**config.mk**
```make
export PLATFORM = ihp-sg13g2
export DESIGN_NAME = alu_serial
export DESIGN_NICKNAME = d
export VERILOG_FILES = /design/src/rtl/alu_serial_pkg.sv /design/src/rtl/alu_serial_slice.sv /design/src/rtl/alu_serial.sv
export SDC_FILE = /design/constraint.sdc
export NUM_CORES = 1
export LEC_CHECK = 0
export BUFFER_PORTS_ARGS = -buffer_cell sg13g2_buf_2
export CORE_MARGIN = 20
export CORE_UTILIZATION = 40
export DETAILED_ROUTE_END_ITERATION = 8
export PLACE_DENSITY = 0.66
export SLEW_MARGIN = 5
export SYNTH_ARGS = -nofsm -noshare
export SYNTH_HDL_FRONTEND = slang
export SYNTH_SLANG_ARGS = --single-unit
```
**constraint.sdc**
```tcl
create_clock -name clock -period 4 [get_ports clock]
set_input_delay 0.8 -clock clock [delete_from_list [all_inputs] [get_ports clock]]
set_output_delay 0.8 -clock clock [all_outputs]
set_load 0.01 [all_outputs]
```
**src/rtl/alu_serial_pkg.sv**
```systemverilog
// Shared definitions for the slice-serial ALU: op codes, flag layout, FSM state encodings
// and small op-classification helpers.
package alu_serial_pkg;

  localparam logic [2:0] ADD_OP = 3'd0;
  localparam logic [2:0] ADC_OP = 3'd1;
  localparam logic [2:0] SUB_OP = 3'd2;
  localparam logic [2:0] SBC_OP = 3'd3;
  localparam logic [2:0] AND_OP = 3'd4;
  localparam logic [2:0] XOR_OP = 3'd5;
  localparam logic [2:0] OR_OP  = 3'd6;
  localparam logic [2:0] CP_OP  = 3'd7;

  localparam logic [1:0] ST_IDLE = 2'd0;
  localparam logic [1:0] ST_RUN  = 2'd1;
  localparam logic [1:0] ST_DONE = 2'd2;

  // Packs to {Z,N,H,C}, matching the out_flags bit order.
  typedef struct packed {
    logic z;
    logic n;
    logic h;
    logic c;
  } alu_flags_t;

  function automatic logic op_is_sub(input logic [2:0] op);
    return (op == SUB_OP) || (op == SBC_OP) || (op == CP_OP);
  endfunction

  function automatic logic op_is_logic(input logic [2:0] op);
    return (op == AND_OP) || (op == XOR_OP) || (op == OR_OP);
  endfunction

  function automatic logic op_uses_cin(input logic [2:0] op);
    return (op == ADC_OP) || (op == SBC_OP);
  endfunction

endpackage

```
**src/rtl/alu_serial_slice.sv**
```systemverilog
// One SLICE_W-bit slice of the serial ALU: purely combinational, carry/borrow in and out.
// Add-class ops always consume in_C; the top zeroes it on slice 0 when the op has no carry-in.
module alu_slice
  import alu_serial_pkg::*;
#(
  parameter int SLICE_W = 4
) (
  input  logic [SLICE_W-1:0] in_A,
  input  logic [SLICE_W-1:0] in_B,
  input  logic [2:0]         alu_op,
  input  logic               in_C,
  output logic [SLICE_W-1:0] out,
  output logic               out_Z,
  output logic               out_C
);

  logic [SLICE_W:0] sum_w;
  logic [SLICE_W:0] diff_w;

  assign sum_w  = {1'b0, in_A} + {1'b0, in_B} + {{SLICE_W{1'b0}}, in_C};
  // Bit SLICE_W of the difference is the borrow out (set when A < B + cin).
  assign diff_w = {1'b0, in_A} - {1'b0, in_B} - {{SLICE_W{1'b0}}, in_C};

  always_comb begin
    out   = '0;
    out_C = 1'b0;
    case (alu_op)
      ADD_OP, ADC_OP: begin
        out   = sum_w[SLICE_W-1:0];
        out_C = sum_w[SLICE_W];
      end
      SUB_OP, SBC_OP, CP_OP: begin
        out   = diff_w[SLICE_W-1:0];
        out_C = diff_w[SLICE_W];
      end
      AND_OP:  out = in_A & in_B;
      XOR_OP:  out = in_A ^ in_B;
      OR_OP:   out = in_A | in_B;
      default: out = '0;
    endcase
  end

  assign out_Z = ~|out;

endmodule

```
**src/rtl/alu_serial.sv**
```systemverilog
// Slice-serial ALU: DATA_W operands processed SLICE_W bits per clock, LSB slice first, with a
// start/done handshake and {Z,N,H,C} flags. Define ALU_SERIAL_HFLAG_EN for a bit-3 half-carry.
module alu_serial
  import alu_serial_pkg::*;
#(
  parameter int DATA_W  = 8,
  parameter int SLICE_W = 4
) (
  input  logic              clock,
  input  logic              reset_n,
  input  logic              start,
  input  logic [DATA_W-1:0] in_A,
  input  logic [DATA_W-1:0] in_B,
  input  logic [2:0]        alu_op,
  input  logic              in_C,
  output logic              busy,
  output logic              done,
  output logic [DATA_W-1:0] out,
  output logic [3:0]        out_flags
);

  localparam int NUM_SLICES = DATA_W / SLICE_W;
  localparam int CNT_W      = (NUM_SLICES > 1) ? $clog2(NUM_SLICES) : 1;
  localparam logic [CNT_W-1:0] LAST_SLICE = CNT_W'(NUM_SLICES - 1);

  logic [1:0]        state_q, state_d;
  logic [CNT_W-1:0]  cnt_q, cnt_d;
  logic [DATA_W-1:0] a_q, a_d;
  logic [DATA_W-1:0] b_q, b_d;
  logic [DATA_W-1:0] res_q, res_d;
  logic [DATA_W-1:0] out_q, out_d;
  logic [2:0]        op_q, op_d;
  logic              carry_q, carry_d;
  logic              zacc_q, zacc_d;
  alu_flags_t        flags_q, flags_d;

  logic [SLICE_W-1:0] a_slice [NUM_SLICES];
  logic [SLICE_W-1:0] b_slice [NUM_SLICES];
  logic [SLICE_W-1:0] cur_a, cur_b, slice_res;
  logic               slice_z, slice_c, h_flag, last_slice;

  for (genvar gi = 0; gi < NUM_SLICES; gi++) begin : g_split
    assign a_slice[gi] = a_q[gi*SLICE_W +: SLICE_W];
    assign b_slice[gi] = b_q[gi*SLICE_W +: SLICE_W];
  end

  always_comb begin : slice_mux
    cur_a = '0;
    cur_b = '0;
    for (int i = 0; i < NUM_SLICES; i++) begin
      if (cnt_q == CNT_W'(i)) begin
        cur_a = a_slice[i];
        cur_b = b_slice[i];
      end
    end
  end

  alu_slice #(
    .SLICE_W(SLICE_W)
  ) u_slice (
    .in_A  (cur_a),
    .in_B  (cur_b),
    .alu_op(op_q),
    .in_C  (carry_q),
    .out   (slice_res),
    .out_Z (slice_z),
    .out_C (slice_c)
  );

  assign last_slice = (cnt_q == LAST_SLICE);

  // Each RUN cycle deposits the current slice result into its own field of res.
  always_comb begin : res_insert
    res_d = res_q;
    if (state_q == ST_RUN) begin
      for (int i = 0; i < NUM_SLICES; i++) begin
        if (cnt_q == CNT_W'(i)) begin
          res_d[i*SLICE_W +: SLICE_W] = slice_res;
        end
      end
    end
  end

`ifdef ALU_SERIAL_HFLAG_EN
  localparam logic [CNT_W-1:0] H_SLICE = CNT_W'(4 / SLICE_W - 1);

  logic half_q, half_d;

  // Carry/borrow leaving the slice that ends at bit 3 is the half-carry.
  assign half_d = (state_q == ST_RUN && cnt_q == H_SLICE) ? slice_c : half_q;

  always_ff @(posedge clock or negedge reset_n) begin
    if (!reset_n) begin
      half_q <= 1'b0;
    end else begin
      half_q <= half_d;
    end
  end

  assign h_flag = op_is_logic(op_q) ? (op_q == AND_OP) : half_d;
`else
  assign h_flag = (op_q == AND_OP);
`endif

  always_comb begin : fsm_next
    state_d = state_q;
    cnt_d   = cnt_q;
    a_d     = a_q;
    b_d     = b_q;
    op_d    = op_q;
    carry_d = carry_q;
    zacc_d  = zacc_q;
    out_d   = out_q;
    flags_d = flags_q;
    case (state_q)
      ST_IDLE: begin
        if (start) begin
          state_d = ST_RUN;
          cnt_d   = '0;
          a_d     = in_A;
          b_d     = in_B;
          op_d    = alu_op;
          carry_d = op_uses_cin(alu_op) & in_C;
          zacc_d  = 1'b1;
        end
      end
      ST_RUN: begin
        carry_d = slice_c;
        zacc_d  = zacc_q & slice_z;
        if (last_slice) begin
          state_d   = ST_DONE;
          cnt_d     = '0;
          // cp reports flags only; the visible result stays the captured A.
          out_d     = (op_q == CP_OP) ? a_q : res_d;
          flags_d.z = zacc_q & slice_z;
          flags_d.n = op_is_sub(op_q);
          flags_d.h = h_flag;
          flags_d.c = op_is_logic(op_q) ? 1'b0 : slice_c;
        end else begin
          cnt_d = cnt_q + CNT_W'(1);
        end
      end
      ST_DONE: state_d = ST_IDLE;
      default: state_d = ST_IDLE;
    endcase
  end

  always_ff @(posedge clock or negedge reset_n) begin
    if (!reset_n) begin
      state_q <= ST_IDLE;
      cnt_q   <= '0;
      a_q     <= '0;
      b_q     <= '0;
      res_q   <= '0;
      out_q   <= '0;
      op_q    <= ADD_OP;
      carry_q <= 1'b0;
      zacc_q  <= 1'b0;
      flags_q <= '0;
    end else begin
      state_q <= state_d;
      cnt_q   <= cnt_d;
      a_q     <= a_d;
      b_q     <= b_d;
      res_q   <= res_d;
      out_q   <= out_d;
      op_q    <= op_d;
      carry_q <= carry_d;
      zacc_q  <= zacc_d;
      flags_q <= flags_d;
    end
  end

  assign busy      = (state_q == ST_RUN);
  assign done      = (state_q == ST_DONE);
  assign out       = out_q;
  assign out_flags = flags_q;

endmodule

```
**ihp-sg13g2_excerpts/config.mk**
```make
# Excerpt of ihp-sg13g2/config.mk
# The design's config.mk overrides what is set with ?=.
export DONT_USE_CELLS += \
sg13g2_lgcp_1 \
sg13g2_sighold \
sg13g2_slgcp_1 \
sg13g2_dfrbp_2
export IO_PLACER_V ?= Metal2
export IO_PLACER_H ?= Metal3
export CORE_MARGIN ?= 17.5
export PLACE_DENSITY ?= 0.65
export MIN_ROUTING_LAYER    ?= Metal2
export MAX_ROUTING_LAYER    ?= Metal5
```
**ihp-sg13g2_excerpts/tech.lef**
```lef
# Excerpt of ihp-sg13g2/lef/sg13g2_tech.lef
LAYER Metal2
  TYPE ROUTING ;
  DIRECTION VERTICAL ;
  PITCH 0.48 ;
  WIDTH 0.20 ;
END Metal2
LAYER Metal3
  TYPE ROUTING ;
  DIRECTION HORIZONTAL ;
  PITCH 0.42 ;
  WIDTH 0.20 ;
END Metal3
LAYER Metal4
  TYPE ROUTING ;
  DIRECTION VERTICAL ;
  PITCH 0.48 ;
  WIDTH 0.20 ;
END Metal4
LAYER Metal5
  TYPE ROUTING ;
  DIRECTION HORIZONTAL ;
  PITCH 0.42 ;
  WIDTH 0.20 ;
END Metal5
# Excerpt of ihp-sg13g2/lef/sg13g2_stdcell.lef
SITE CoreSite
  CLASS CORE ;
  SIZE 0.48 BY 3.78 ;
END CoreSite
```
**ihp-sg13g2_excerpts/setRC.tcl**
```tcl
# Excerpt of ihp-sg13g2/setRC.tcl
# kohm/um and pF/um, for estimates until the routed wires are extracted.
set_layer_rc -layer Metal2 -resistance 2.53519E-03 -capacitance 1.69121E-04
set_layer_rc -layer Metal3 -resistance 1.54329E-03 -capacitance 1.82832E-04
set_layer_rc -layer Metal4 -resistance 6.31424E-04 -capacitance 1.66454E-04
set_layer_rc -layer Metal5 -resistance 6.84051E-04 -capacitance 8.57431E-05
set_wire_rc -signal -resistance 2.07259E-03 -capacitance 1.73072E-04
set_wire_rc -clock -resistance 2.48603E-03 -capacitance 1.44812E-04
```
**ihp-sg13g2_excerpts/cells.lib**
```liberty
/* Excerpt of the cell library that the flow read, with its values unchanged. It holds, for a
   selection of cell families, the type with the most instances after synthesis (run 1). It also
   covers part of the worst setup path after layout (run 1). Some of that path's arcs have their
   delay table, in full. Of an arc's conditions, only those that set its delay on the path are kept.
   Other cells, attributes and tables are omitted. */
/* ihp-sg13g2/lib/sg13g2_stdcell_typ_1p20V_25C.lib */
library (sg13g2_stdcell_typ_1p20V_25C) {
  delay_model : table_lookup;
  capacitive_load_unit (1,pf);
  leakage_power_unit : "1pW";
  time_unit : "1ns";
  voltage_unit : "1V";
  input_threshold_pct_fall : 50;
  input_threshold_pct_rise : 50;
  nom_temperature : 25;
  nom_voltage : 1.2;
  output_threshold_pct_fall : 50;
  output_threshold_pct_rise : 50;
  slew_lower_threshold_pct_fall : 20;
  slew_lower_threshold_pct_rise : 20;
  slew_upper_threshold_pct_fall : 80;
  slew_upper_threshold_pct_rise : 80;
  operating_conditions (sg13g2_stdcell_typ_1p20V_25C) {
    process : 1;
    temperature : 25;
    voltage : 1.2;
  }
  lu_table_template (TIMING_DELAY_7x7ds1) {
    variable_1 : input_net_transition;
    variable_2 : total_output_net_capacitance;
  }
  cell (sg13g2_a22oi_1) {
    area : 10.8486;
    pin (Y) {
      direction : "output";
      function : "!((A1*A2)+(B1*B2))";
      max_capacitance : 0.3;
      timing () {
        related_pin : "B1";
        timing_sense : negative_unate;
        timing_type : combinational;
        when : "(A1 * !A2)";
        cell_fall (TIMING_DELAY_7x7ds1) {
          index_1 ("0.0186, 0.0966, 0.174, 0.3294, 0.6408, 1.263, 2.5074");
          index_2 ("0.001, 0.0234, 0.039, 0.0648, 0.108, 0.18, 0.3");
          values ( \
            "0.0392895, 0.132523, 0.196442, 0.30198, 0.478713, 0.772767, 1.26256", \
            "0.0650739, 0.169775, 0.234439, 0.340291, 0.517098, 0.811561, 1.30114", \
            "0.0807496, 0.201356, 0.269038, 0.376183, 0.553323, 0.847641, 1.33809", \
            "0.101953, 0.253105, 0.329126, 0.443632, 0.624518, 0.919581, 1.40981", \
            "0.129183, 0.333669, 0.427206, 0.559187, 0.756708, 1.06264, 1.55541", \
            "0.164868, 0.452975, 0.575339, 0.742205, 0.976654, 1.3183, 1.8381", \
            "0.213162, 0.613124, 0.787726, 1.0131, 1.31454, 1.73101, 2.32556" \
          );
        }
      }
    }
    pin (A1) {
      direction : "input";
      capacitance : 0.00310361;
    }
    pin (A2) {
      direction : "input";
      capacitance : 0.00309569;
    }
    pin (B1) {
      direction : "input";
      capacitance : 0.00303787;
    }
    pin (B2) {
      direction : "input";
      capacitance : 0.00301539;
    }
  }
  cell (sg13g2_dfrbpq_1) {
    area : 48.9888;
    cell_leakage_power : 510.516;
    pin (Q) {
      direction : "output";
      function : "IQ";
      max_capacitance : 0.3;
    }
    pin (CLK) {
      direction : "input";
      capacitance : 0.00276968;
    }
    pin (D) {
      direction : "input";
      capacitance : 0.00141962;
    }
    pin (RESET_B) {
      direction : "input";
      capacitance : 0.00508666;
    }
    ff (IQ,IQN) {
      clear : "RESET_B'";
      clocked_on : "CLK";
      next_state : "D";
    }
  }
  cell (sg13g2_mux2_1) {
    area : 18.144;
    cell_leakage_power : 246.339;
    pin (X) {
      direction : "output";
      function : "(!S*A0)+(S*A1)";
      max_capacitance : 0.3;
    }
    pin (A0) {
      direction : "input";
      capacitance : 0.00278055;
    }
    pin (A1) {
      direction : "input";
      capacitance : 0.00288461;
    }
    pin (S) {
      direction : "input";
      capacitance : 0.00505031;
    }
  }
  cell (sg13g2_nor2_1) {
    area : 7.2576;
    cell_leakage_power : 82.9235;
    pin (Y) {
      direction : "output";
      function : "!(A+B)";
      max_capacitance : 0.3;
    }
    pin (A) {
      direction : "input";
      capacitance : 0.00304068;
    }
    pin (B) {
      direction : "input";
      capacitance : 0.00291906;
    }
  }
  cell (sg13g2_o21ai_1) {
    area : 9.072;
    cell_leakage_power : 126.64;
    pin (Y) {
      direction : "output";
      function : "!((A1+A2)*B1)";
      max_capacitance : 0.3;
      timing () {
        related_pin : "A1";
        timing_sense : negative_unate;
        timing_type : combinational;
        cell_fall (TIMING_DELAY_7x7ds1) {
          index_1 ("0.0186, 0.0966, 0.174, 0.3294, 0.6408, 1.263, 2.5074");
          index_2 ("0.001, 0.0234, 0.039, 0.0648, 0.108, 0.18, 0.3");
          values ( \
            "0.0463427, 0.141384, 0.206096, 0.312835, 0.491527, 0.788969, 1.28459", \
            "0.0732122, 0.176555, 0.241735, 0.348663, 0.527427, 0.824863, 1.32033", \
            "0.089886, 0.206298, 0.274053, 0.382101, 0.560917, 0.858647, 1.35448", \
            "0.11147, 0.254549, 0.329951, 0.444608, 0.626838, 0.925009, 1.42063", \
            "0.137592, 0.328458, 0.419869, 0.550991, 0.749079, 1.05726, 1.55546", \
            "0.166737, 0.433131, 0.552685, 0.716619, 0.949946, 1.29328, 1.81636", \
            "0.199399, 0.565233, 0.732938, 0.954609, 1.25187, 1.66783, 2.264" \
          );
        }
      }
    }
    pin (A1) {
      direction : "input";
      capacitance : 0.00337155;
    }
    pin (A2) {
      direction : "input";
      capacitance : 0.0033406;
    }
    pin (B1) {
      direction : "input";
      capacitance : 0.00320963;
    }
  }
  cell (sg13g2_xor2_1) {
    area : 14.5152;
    pin (X) {
      direction : "output";
      function : "(A^B)";
      max_capacitance : 0.3;
      timing () {
        related_pin : "B";
        timing_sense : positive_unate;
        timing_type : combinational;
        when : "!A";
        cell_rise (TIMING_DELAY_7x7ds1) {
          index_1 ("0.0186, 0.0966, 0.174, 0.3294, 0.6408, 1.263, 2.5074");
          index_2 ("0.001, 0.0234, 0.039, 0.0648, 0.108, 0.18, 0.3");
          values ( \
            "0.0748588, 0.203347, 0.292217, 0.440351, 0.688996, 1.10486, 1.79748", \
            "0.106176, 0.236836, 0.326459, 0.474968, 0.723575, 1.1395, 1.83238", \
            "0.127468, 0.258204, 0.347816, 0.496313, 0.745252, 1.16054, 1.85355", \
            "0.158904, 0.289961, 0.379787, 0.528071, 0.776976, 1.1926, 1.8856", \
            "0.203132, 0.33678, 0.426962, 0.574869, 0.823816, 1.23898, 1.93141", \
            "0.26273, 0.40308, 0.493507, 0.641577, 0.890709, 1.30495, 1.99694", \
            "0.338786, 0.497061, 0.586137, 0.734581, 0.983348, 1.39776, 2.08997" \
          );
        }
      }
    }
    pin (A) {
      direction : "input";
      capacitance : 0.00574527;
    }
    pin (B) {
      direction : "input";
      capacitance : 0.00513561;
    }
  }
}
```
**Word-level counts from Yosys, hierarchy flattened**

Cells that the tools add are included.

- Register bits after elaboration: 44
- Input bits: 23
- Word-level logic and storage cells: 71

- Add/subtract/negate cells: 5
- Equality and inequality tests: 13
- Multiplexer cells: 19
- Bitwise operators: 5
- Reductions and logical operators: 16

Operator list:

| kind | count |
|---|---|
| $pmux 4 s5 | 1 |
| $mux 4 | 4 |
| $mux 8 | 2 |
| $eq 3x3->1 const B | 4 |
| $eq 3x2->1 const B | 3 |
| $pmux 1 s2 | 4 |
| $reduce_and 2->1 | 4 |
| $eq 3x1->1 const B | 2 |
| $add 4x4->5 | 1 |
| $add 5x1->5 | 1 |
| $logic_or 1x1->1 | 5 |
| $mux 1 | 5 |
| $sub 4x4->5 | 1 |
| $sub 5x1->5 | 1 |
| $and 4x4->4 | 1 |
| $mux 2 | 2 |
| $or 4x4->4 | 1 |
| $pmux 2 s2 | 1 |
| $reduce_or 4->1 | 1 |
| $xor 4x4->4 | 1 |
| $logic_not 3->1 | 1 |
| $reduce_or 3->1 | 1 |
| $and 1x1->1 | 2 |
| $eq 2x1->1 const B | 1 |
| 8 further kinds | 8 |

**Depth between registers and ports, before layout**

Gate-level depths: netlist (run 1).

- Word-level depth: 8
- Depth in mapped cells: 9
- Depth with buffers taken out: 8

**Modules after synthesis**

From an unflattened synthesis (run 1), not the netlist that was laid out.

- Cells, all modules: 243
- Area, all modules: 4310.9 µm²

By module, submodules not included:

| module | times used | cells each | area each (µm²) | sequential area each (µm²) |
|---|---|---|---|---|
| alu_serial | 1 | 143 | 3276.8 | 1959.6 |
| alu_slice | 1 | 100 | 1034.1 | 0.0 |

**Worst setup path after synthesis (run 1)**

Ideal clock, no wire load.

- Path kind: input to register
- Start: input port start
- End: register a_q[0]
- Setup time: 0.122 ns
- Arrival: 1.538 ns
- Data required time: 3.878 ns
- Slack: 2.340 ns
- Stages on the path: 4
- Path buffers: 1
- Cell sequence: nor2b_1 -> nor2b_1 -> buf_1 -> mux2_1

- Cells in the longest elaborated chain, start to end: 1

Ends and longest elaborated chain:

| item | RTL line | RTL |
|---|---|---|
| from (decl) | alu_serial.sv:11 | `input logic start,` |
| $reduce_and 2->1 (no source line) | -- |  |
| to (signal assigned) | alu_serial.sv:152 | `a_q <= '0;` |
| to (signal assigned) | alu_serial.sv:163 | `a_q <= a_d;` |
| to (decl) | alu_serial.sv:28 | `logic [DATA_W-1:0] a_q, a_d;` |

Every way passes these cells.
A chain may end at the register's enable or synchronous reset.

**Worst setup path after layout (run 1)**

- Start: register cnt_q
- End: register out_q[7], in the netlist out[7]

- Cells in the longest elaborated chain, start to end: 7
- Elaborated cells on any way between the ends: 14

Ends and longest elaborated chain:

| item | RTL line | RTL |
|---|---|---|
| from (decl) | alu_serial.sv:27 | `logic [CNT_W-1:0] cnt_q, cnt_d;` |
| from (signal assigned) | alu_serial.sv:162 | `cnt_q <= cnt_d;` |
| $mux 4 | alu_serial.sv:51 | `if (cnt_q == CNT_W'(i)) begin` |
| $sub 4x4->5 or $add 4x4->5 (tied branches) | alu_serial_slice.sv:22, alu_serial_slice.sv:20 |  |
| $sub 5x1->5 or $add 5x1->5 (tied branches) | alu_serial_slice.sv:22, alu_serial_slice.sv:20 |  |
| $pmux 4 s5 | alu_serial_slice.sv:27 | `case (alu_op)` |
| $mux 4 | alu_serial.sv:77 | `if (cnt_q == CNT_W'(i)) begin` |
| $mux 8 | alu_serial.sv:75 | `if (state_q == ST_RUN) begin` |
| $mux 8 | alu_serial.sv:134 | `out_d = (op_q == CP_OP) ? a_q : res_d;` |
| to (signal assigned) | alu_serial.sv:166 | `out_q <= out_d;` |
| to (decl) | alu_serial.sv:31 | `logic [DATA_W-1:0] out_q, out_d;` |

Parallel ways exist; a longest one is shown, timed or not.

**Use of the excerpt's cells after synthesis (run 1)**

Cells by type:

| cell type | count | total area (µm²) |
|---|---|---|
| mux2_1 | 42 | 762.0 |
| dfrbpq_1 | 40 | 1959.6 |
| o21ai_1 | 19 | 172.4 |
| nor2_1 | 18 | 130.6 |
| xor2_1 | 5 | 72.6 |
| a22oi_1 | 4 | 43.4 |
| types not in the excerpt (22) | 103 | 1045.1 |
| total | 231 | 4185.7 |

**Cell delays on the worst setup path of the routed design (run 1)**

Extracted parasitics: loads include the wires, and delays are computed at the effective capacitance, not at the whole load.

- Path kind: register to register
- Launch clock arrival: 0.2240 ns

Arcs:

| cell type | pins | edge in and out | wire delay to the input (ns) | slew at the input (ns) | load capacitance (pF) | cell delay (ns) | arrival at the output (ns) |
|---|---|---|---|---|---|---|---|
| dfrbpq_1 | CLK to Q | rise to rise | 0.0000 | 0.0404 | 0.0104 | 0.1943 | 0.4183 |
| buf_1 | A to X | rise to rise | 0.0000 | 0.0516 | 0.0379 | 0.1697 | 0.5880 |
| buf_1 | A to X | rise to rise | 0.0008 | 0.1597 | 0.0376 | 0.2063 | 0.7951 |
| buf_1 | A to X | rise to rise | 0.0007 | 0.1592 | 0.0389 | 0.2098 | 1.0056 |
| mux2_1 | S to X | rise to fall | 0.0002 | 0.1640 | 0.0195 | 0.2449 | 1.2507 |
| nor2_1 | A to Y | fall to rise | 0.0002 | 0.0851 | 0.0133 | 0.1373 | 1.3881 |
| o21ai_1 | A1 to Y | rise to fall | 0.0002 | 0.1302 | 0.0041 | 0.0954 | 1.4837 |
| nor2_1 | B to Y | fall to rise | 0.0000 | 0.0546 | 0.0108 | 0.1064 | 1.5901 |
| xor2_1 | B to X | rise to rise | 0.0001 | 0.1084 | 0.0044 | 0.1295 | 1.7198 |
| a22oi_1 | B1 to Y | rise to fall | 0.0000 | 0.0754 | 0.0037 | 0.0702 | 1.7900 |
| o21ai_1 | B1 to Y | fall to rise | 0.0000 | 0.0751 | 0.0167 | 0.1077 | 1.8977 |
| a21o_1 | A1 to X | rise to rise | 0.0002 | 0.1948 | 0.0026 | 0.1523 | 2.0501 |

- Arrival: 2.0502 ns
- Data required time: 4.1102 ns
- Slack: 2.0601 ns

==> results of run 1 <==
-- synth_stat cells --
library cell  count  area share
o21ai_1          19       0.041
and2_1            4      0.0087
and3_1            1      0.0030
a22oi_1           4       0.010
nand2_2           1      0.0026
xor2_1            5       0.017
a21oi_2           1      0.0035
mux2_1           42        0.18
nand2b_1          9       0.020
buf_2             1      0.0022
xnor2_1          10       0.035
buf_4             1      0.0035
nand4_1           3      0.0078
or3_1             2      0.0061
nor2_1           18       0.031
inv_1             6      0.0078
mux2_2            2      0.0095
buf_1             7       0.012
a21o_1            5       0.015
nor2b_1           9       0.020
buf_16            1       0.011
nor3_1            4      0.0087
a221oi_1          2      0.0069
or2_1             4      0.0087
a21oi_1          14       0.030
dfrbpq_1         40        0.47
nand3_1           2      0.0043
nand2_1          14       0.024
-- final timing paths --
kind | start | end | slack [ns]
max | cnt_q$_DFFE_PN0P_ | out[7]$_DFFE_PN0P_ | 2.06
min | out_flags[0]$_DFFE_PN0P_ | out_flags[0]$_DFFE_PN0P_ | 0.28
max reg2reg | cnt_q$_DFFE_PN0P_ | out[7]$_DFFE_PN0P_ | 2.06
min reg2reg | out_flags[0]$_DFFE_PN0P_ | out_flags[0]$_DFFE_PN0P_ | 0.28
max in group asynchronous | reset_n | b_q[5]$_DFFE_PN0P_ | 2.52
min in group asynchronous | reset_n | out[5]$_DFFE_PN0P_ | 0.77
-- layer usage --
layer / track usage / share of wire / up-vias
Metal3: 0.0883 / 0.47 / 16
Metal4: 0 / 0.010 / 0
Metal1: - / - / 941
Metal2: 0.121 / 0.52 / 782
Metal5: 0 / 0 / -
-- cell type report --
| cell class | count | area, um^2 |
|---|---|---|
| fill | 616 | 5350 |
| multi-input combinational | 175 | 2070 |
| inverter | 6 | 32.7 |
| sequential | 40 | 1960 |
| clock buffer | 9 | 131 |
| timing repair buffer | 53 | 450 |
-- logic make-up after synthesis --
group / synth area share
compound gates: 0.107
xor+xnor: 0.0520
buf+inv: 0.0364
flops: 0.468
mux: 0.192
simple gates: 0.144
-- stage by stage --
stage / cell area [um^2] / instances
3_3_place_gp: 4520 / 274
6_report: 4650 / 283
2_1_floorplan: 4190 / 231
4_1_cts: 4650 / 283
5_1_grt: 4650 / 283
3_5_place_dp: 4520 / 274
-- flip-flops by register name, indices dropped and copies added (netlist names) --
name and count:
cnt_q 1, zacc_q 1, out_flags 4, a_q 8, res_q 4, carry_q 1, out 8, state_q 2
b_q 8, op_q 3
-- tightest hold or removal path: stages, from the launching register on --
cell and delay (ns):
dfrbpq_1 0.18, nand2_1 0.04, o21ai_1 0.04
-- layout by cell type (no fill, tap or decap), types with 3 or more instances in the layout --
| cell | Yosys | final |
|---|---|---|
| a22oi_1 | 4 | 4 |
| nor3_1 | 4 | 4 |
| nand2_1 | 14 | 14 |
| buf_1 | 7 | 17 |
| and2_1 | 4 | 4 |
| nor2b_1 | 9 | 9 |
| o21ai_1 | 19 | 19 |
| inv_1 | 6 | 6 |
| a21oi_1 | 14 | 14 |
| or2_1 | 4 | 4 |
| dfrbpq_1 | 40 | 40 |
| a21o_1 | 5 | 5 |
| buf_2 | 1 | 36 |
| buf_4 | 1 | 9 |
| nor2_1 | 18 | 18 |
| xnor2_1 | 10 | 10 |
| nand2b_1 | 9 | 9 |
| xor2_1 | 5 | 5 |
| mux2_1 | 42 | 42 |
| nand4_1 | 3 | 3 |
==> metrics, run 1 <==
outcome=finished, final reports clean; syn nets=254; vias in the first global route=approximately 1800; startpoint types=flip-flop; average size of a mapped cell=18.1 um^2; Num CTS Buffers=9; number of distinct library cells after synthesis=28; Max Cap Viol=0; Metal2 Routed Length=approximately 3800 um; Clock Skews=0.00559 ns; final-report max-slew violation count=0; max-fanout violation count=0; Crit path depth=11; endpoints failing setup=0; post-synthesis register bit count=40; yosys warns=1; f_max=515 MHz; max_slew headroom=0.830; I/O pin total=37; critical path cell sequence=buf_1 > buf_1 > buf_1 > mux2_1 > nor2_1 > o21ai_1 > nor2_1 > xor2_1 > a22oi_1 > o21ai_1 > a21o_1; HP Class=flip-flop to flip-flop; post-CTS setup repair buffer count=0; Worst path most repeated cell=buf_1; Via Count=1739; Congestion Overflow GR=0; Max clock buf depth=2; H-Tree Depth=3; Routed WL=7300 um; DP Worst Slack=1.90 ns; Final Hold Viols=0; Starting Density=0.419; r2r worst-path depth=11; post-synthesis sequential area ratio=0.468; core area=10000 um^2; Worst-Skew Late Latency=0.23 ns; DRC violations left=0; Die Area=20200 um^2; CTS Hold Bufs=0; Metal3 Wirelength=3450 um; antenna violations before repair=0; TAP cells=0; slowest CP cell=mux2_1; Fin Hold WS=0.285 ns; setup ws final=2.06 ns; Die W=142 um; Area growth syn-to-layout=11.0%; Synth Instances=about 230; CTS tree=done; First DRT Iteration DRCs=between 80 and 90; fin nets=slightly above 300; num rows=26; Final Cycle Share=0.485; DR pass1 iterations=4; Detail Route Metal4 WL=between 70 and 80 um; critical path's largest stage delay=0.24 ns; final sum of negative setup slack=0 ns; Worst EP arrival=2.05 ns; largest net degree at the start of global routing=9; Post-Synthesis Cell Area=roughly 4200 um^2; CTS Sinks=40; Overall Global Routing Usage=0.0515; Required @ worst endpoint=4.11 ns; Crit Path Max Fanout=8; Worst-Margin Slew=0.425 ns; RSZ-0062 raised after global routing=no; Clock Root Buffer=buf_4; diodes inserted=0; final design utilization=0.465; DRT antenna net count=0; delay-heaviest family, CP=buffers and inverters; Die Y=142 um; minimum clock period after layout=1.94 ns; routed vias/inst=about 6; critical path endpoint category=flip-flop; global-route wire length before repair=11400 um; post-DP HPWL=between 5000 and 6000 um; layout cell share with drive strength beyond 1=0.173; post-CTS sizing=0; clock-pin slew on the worst setup and hold paths=0.04 ns; WP buf/inv=3; port bufs=36; WL/cell=25.8 um; hold depth=2; placer congestion estimate=0.500; critical path type=flip-flop to flip-flop
Power of run 1 is left out: the tool's default activity adds up to more than one toggle a clock period on the data nets, which glitch-free logic cannot reach.
==> run 2: changes to the inputs <==
==> constraint.sdc (replaced) <==
create_clock -name clock -period 1.9 [get_ports clock]
set_input_delay 0.38 -clock clock [delete_from_list [all_inputs] [get_ports clock]]
set_output_delay 0.38 -clock clock [all_outputs]
set_load 0.01 [all_outputs]
==> run 2 against run 1 <==
  * Setup slack lost 1.8 ns
  * Cell area increased by 1.4%
  * Count of clock-buffer cells in the layout unchanged
==> metrics, run 2 (same netlist as run 1, synthesis figures left out) <==
outcome=finished, final reports clean; diodes inserted=0 (unchanged); H-Tree Depth=3 (unchanged); WP buf/inv=1 (-2); startpoint types=flip-flop; CTS tree=done; post-CTS sizing=0 (unchanged); Die W=142 um (unchanged); Max clock buf depth=2 (unchanged); layout cell share with drive strength beyond 1=0.185 (+0.0122); post-CTS setup repair buffer count=0 (unchanged); largest net degree at the start of global routing=9 (unchanged); global-route wire length before repair=11900 um (+4.7%); num rows=26 (unchanged); max-fanout violation count=0 (unchanged); HP Class=flip-flop to flip-flop; commonest non-fill, non-tap cell in the layout=mux2_1; Num CTS Buffers=9 (unchanged); Die Y=142 um (unchanged); flop2flop setup slack=0.28 ns (-1.78 ns); placer congestion estimate=0.497 (-0.62%); antenna violations before repair=0 (unchanged); critical path endpoint category=flip-flop; commonest cells after routing, fill and taps aside=mux2_1, dfrbpq_1, buf_2; critical path type=flip-flop to flip-flop; Clock Root Buffer=buf_4; final-report max-slew violation count=0 (unchanged); delay-heaviest family, CP=compound AO/OA/AOI/OAI gates; Area growth syn-to-layout=12.5%; Starting Density=0.419 (unchanged); I/O pin total=37 (unchanged); Max Cap Viol=0 (unchanged); Worst EP arrival=1.74 ns (-0.31 ns); Critical R2R Capture=out[7]$_DFFE_PN0P_; Die Area=20200 um^2 (unchanged); Clock Skews=0.00593 ns (+0.000333 ns); CTS Hold Bufs=0 (unchanged); DRC violations left=0 (unchanged); r2r worst-path depth=9 (-2); vias in the first global route=1867 (+2.5%); DRT antenna net count=0 (unchanged); DR pass1 iterations=4 (unchanged); max_slew headroom=0.872 (+0.0416); Final Hold Viols=0 (unchanged); Via Count=1687 (-3.0%); Final Cycle Share=0.852 (+0.367); port bufs=36 (unchanged); f_max=618 MHz (+20%); Required @ worst endpoint=2.02 ns (-2.09 ns); slowest CP cell=dfrbpq_1; hold depth=2 (unchanged); Routed WL=7620 um (+4.3%); final sum of negative setup slack=0 ns (unchanged); core area=10000 um^2 (unchanged); Worst-Margin Slew=0.321 ns (-0.104 ns); Worst-Skew Late Latency=0.23 ns (about the same); Congestion Overflow GR=0 (unchanged); CTS Sinks=40 (unchanged); RSZ-0062 raised after global routing=no; critical path's largest stage delay=0.25 ns (about the same); Worst Hold End=out_flags[0]$_DFFE_PN0P_; critical path cell sequence=buf_1 > mux2_1 > nor2_1 > o21ai_1 > nor2_1 > xor2_1 > a22oi_1 > o21ai_1 > a21o_1; TAP cells=0 (unchanged); Crit Path Max Fanout=7 (-1); WL/cell=26.6 um (+3.2%); endpoints failing setup=0 (unchanged); worst r2r src=cnt_q$_DFFE_PN0P_; post-DP HPWL=5960 um (+0.57%); hold_sp=out_flags[0]$_DFFE_PN0P_; minimum clock period after layout=1.62 ns (-0.321 ns); clock-pin slew on the worst setup and hold paths=0.04 ns (about the same); fin nets=311 (+0.97%); First DRT Iteration DRCs=84 (-3.4%); Overall Global Routing Usage=0.0546 (+0.00309); routed vias/inst=5.90 (-4.0%); final design utilization=0.471 (+0.00635)
## run 2: cell types whose count changed in the layout (fill, tap and decap cells not counted), sizes merged
cell	delta
buf	+3
## run 2: final cells by class
class	count	area [um^2]
Clock buffer	9	131
Fill cell	610	5290
Inverter	6	32.7
Multi-Input combinational cell	175	2070
Sequential cell	40	1960
Timing Repair Buffer	56	513
## run 2: through the flow
step	worst slack, ns	hold WS [ns]	cell area (um^2)	cells
finish	0.281	0.285	4710	286
detailed placement	0.305	0.276	4580	277
global route	0.132	0.281	4710	286
global placement	0.356	0.273	4580	277
CTS	0.294	0.288	4710	286
floorplan	0.513	0.281	4190	231
## run 2: how the worst max path moves through the flow
stage / from / endpoint / slack [ns] / depth (start not counted)
2_1_floorplan: cnt_q$_DFFE_PN0P_ / out_flags[3]$_DFFE_PN0P_ / 0.51 / 9
3_3_place_gp: cnt_q$_DFFE_PN0P_ / out[7]$_DFFE_PN0P_ / 0.36 / 9
3_5_place_dp: cnt_q$_DFFE_PN0P_ / out[7]$_DFFE_PN0P_ / 0.30 / 9
4_1_cts: cnt_q$_DFFE_PN0P_ / out_flags[3]$_DFFE_PN0P_ / 0.29 / 7
5_1_grt: cnt_q$_DFFE_PN0P_ / out[7]$_DFFE_PN0P_ / 0.13 / 9
6_report: cnt_q$_DFFE_PN0P_ / out[7]$_DFFE_PN0P_ / 0.28 / 9
## run 2: per-layer routing
metal	global-route usage	routed length, um
Metal5	0	0
Metal4	0	0
Metal3	0.0909	3490
Metal2	0.132	4120
## run 2: tightest hold or removal path: cells and delay by family, from the launching register on
family | cells | cell delay [ns]
AO/OA/AOI/OAI | 1 | 0.04
flip-flops | 1 | 0.18
AND/OR/NAND/NOR | 1 | 0.03
Power of run 2 is left out for the same reason.
==> run 3: changes to the inputs <==
--- a/config.mk
+++ b/config.mk
@@ -10,7 +10,9 @@
 export CORE_UTILIZATION = 40
 export DETAILED_ROUTE_END_ITERATION = 8
 export PLACE_DENSITY = 0.66
+export REMOVE_ABC_BUFFERS = 1
 export SLEW_MARGIN = 5
 export SYNTH_ARGS = -nofsm -noshare
 export SYNTH_HDL_FRONTEND = slang
+export SYNTH_HIERARCHICAL = 1
 export SYNTH_SLANG_ARGS = --single-unit
==> run 3 against run 2 <==
  * Setup slack got worse by 0.16 ns
  * Non-clock buffer count rose by 10
  * Register-to-register slack got worse by 0.16 ns
  * Die area rose by 2.1%
  * Critical path type unchanged
  * First-iteration DRC count fell by 17%
  * Critical endpoint is now out_flags[3]$_DFFE_PN0P_
  * Core utilization rose by 0.11 points
  * Count of clock-buffer cells in the layout did not move
  * Sequential cell count did not move
  * Maximum frequency fell by 9.1%
==> metrics, run 3 <==
outcome=finished, final reports clean; Synth area leaders=dfrbpq_1, mux2_1, o21ai_1; layout cell share with drive strength beyond 1=0.200 (+0.0147); max_slew headroom=0.843 (-0.0292); average size of a mapped cell=17.7 um^2 (-2.1%); endpoints failing setup=0 (unchanged); largest net degree at the start of global routing=9 (unchanged); DR pass1 iterations=4 (unchanged); commonest non-fill, non-tap cell in the layout=dfrbpq_1; Congestion Overflow GR=0 (unchanged); antenna violations before repair=0 (unchanged); global-route wire length before repair=12400 um (+4.2%); number of distinct library cells after synthesis=34 (+21%); critical path endpoint category=flip-flop; main combinational cell family by area after synthesis=simple AND/OR/NAND/NOR gates; DP Worst Slack=0.0834 ns (-0.221 ns); Final Hold Viols=0 (unchanged); critical path's largest stage delay=0.23 ns (-0.02 ns); Max clock buf depth=2 (unchanged); setup ws final=0.119 ns (-0.162 ns); num rows=26 (unchanged); diodes inserted=0 (unchanged); WP buf/inv=2 (+1); port bufs=36 (unchanged); critical path type=flip-flop to flip-flop; CTS Sinks=40 (unchanged); final-report max-slew violation count=0 (unchanged); Compound-Gate Fraction of Synth Area=0.119 (+0.0116); Detail Route Metal4 WL=224 um (+224 um); post-synthesis sequential area ratio=0.455 (-0.0136); post-synthesis register bit count=40 (unchanged); DRT antenna net count=0 (unchanged); H-Tree Depth=3 (unchanged); WL/cell=25.8 um (-3.0%); final design utilization=0.472 (+0.00112); placer congestion estimate=0.499 (+0.42%); Register Area=1960 um^2 (unchanged); yosys warns=4 (+3); critical path cell sequence=buf_2 > mux2_2 > nor2_1 > or2_1 > a21oi_1 > o21ai_1 > nand4_1 > buf_4 > nor4_2 > nand2_1 > o21ai_1; vias in the first global route=2015 (+7.9%); slowest CP cell=dfrbpq_1; post-synth top area cell=dfrbpq_1; Worst path most repeated cell=o21ai_1; area of the multi-input gates=2060 um^2 (-0.79%); HP Class=flip-flop to flip-flop; Final Cycle Share=0.937 (+0.0853); clock-pin slew on the worst setup and hold paths=0.04 ns (about the same); minimum clock period after layout=1.78 ns (+0.162 ns); Die Y=144 um (+1.1%); post-DP HPWL=6250 um (+4.9%); top post-synthesis cells by count=dfrbpq_1, mux2_1, o21ai_1, nand2_1; Filler Cell Count=599 (-1.8%); max-fanout violation count=0 (unchanged); top-area cell type share of the netlist area=0.455 (-0.0136); First DRT Iteration DRCs=70 (-17%); Metal2 Routed Length=3780 um (-8.3%); commonest cells after routing, fill and taps aside=dfrbpq_1, buf_2, mux2_1; Most used DFF post-synth=dfrbpq_1; most frequent cell after synthesis=dfrbpq_1; core area=10100 um^2 (+1.4%); Die Area=20700 um^2 (+2.1%); TAP cells=0 (unchanged); Clock Root Buffer=buf_4; Worst-Margin Slew=0.394 ns (+0.0733 ns); Max Cap Viol=0 (unchanged); Post-Synthesis Cell Area=4310 um^2 (+3.0%); Num CTS Buffers=9 (unchanged); DRC violations left=0 (unchanged); Clock Skews=0.00467 ns (-0.00126 ns); routed vias/inst=6.29 (+6.7%); Die W=144 um (+1.1%); Worst-Skew Late Latency=0.23 ns (about the same); design area=4790 um^2 (+1.7%); Crit Path Max Fanout=7 (unchanged); multiplexer area fraction after synthesis=0.152 (-0.0401); Routed WL=7880 um (+3.5%); f_max=561 MHz (-9.1%); Synth Instances=243 (+5.2%); fin nets=330 (+6.1%); I/O pin total=37 (unchanged); delay-heaviest family, CP=simple AND/OR/NAND/NOR gates; simple-gate portion of the synthesized area=0.185 (+0.0408); placed instance area=4630 um^2 (+1.1%); Required @ worst endpoint=2.01 ns (about the same); CTS tree=done; Worst EP arrival=1.89 ns (+0.15 ns); Overall Global Routing Usage=0.0553 (+0.000697); Metal3 Wirelength=3880 um (+11%); Area growth syn-to-layout=11.1%; XOR/XNOR Fraction of Synth Area=0.0202 (-0.0318); Starting Density=0.425 (+0.00650); Via Count=1919 (+14%); CTS Hold Bufs=0 (unchanged); startpoint types=flip-flop
-- run 3: final timing paths --
kind	start	to	slack (ns)	cells after the start
worst min-delay path	out_flags[2]$_DFFE_PN0P_	out_flags[2]$_DFFE_PN0P_	0.29	2
worst min register to register	out_flags[2]$_DFFE_PN0P_	out_flags[2]$_DFFE_PN0P_	0.29	2
max in group asynchronous	reset_n	out[2]$_DFFE_PN0P_	1.07	3
worst max-delay path	cnt_q$_DFFE_PN0P_	out_flags[3]$_DFFE_PN0P_	0.12	11
min in group asynchronous	reset_n	out_flags[3]$_DFFE_PN0P_	0.39	1
worst max register to register	cnt_q$_DFFE_PN0P_	out_flags[3]$_DFFE_PN0P_	0.12	11
-- run 3: area by class of cell --
cell class | instances | share of cell area
clock buffer | 9 | 0.0273
multi-input combinational | 176 | 0.430
timing repair buffer | 66 | 0.117
sequential | 40 | 0.409
inverter | 14 | 0.0163
-- run 3: layer usage --
layer	part of all wire	global-route usage
Metal5	0	0
Metal3	0.49	0.0977
Metal4	0.028	0.000916
Metal2	0.48	0.125
-- run 3: what timing repair did --
action / in CTS / in global routing
setup buffers: 0 / 2
setup endpoints to repair: 0 / 4
resized for setup: 0 / 4
-- run 3: logic make-up (layout without fill, tap and decap cells) --
kind of cell	Yosys count	after routing
muxes	36	36
DFF	40	40
AOI/OAI and AO/OA	50	50
xor gates and xnor gates	6	6
and+or+nand+nor	84	84
buffers and inverters	27	89
-- run 3: worst min-delay path: stages (launching register included) --
cell      delay (ns)
dfrbpq_1        0.18
nand2_1         0.04
o21ai_1         0.04
-- run 3: metrics by stage --
stage                     hold slack [ns]  TNS (ns)  std cells
after detailed placement            0.276         0        294
after global placement              0.273         0        294
after global routing                0.302   -0.0102        305
after floorplan                     0.281         0        230
final                               0.286         0        305
after CTS                           0.288         0        303
Power of run 3 is left out for the same reason.
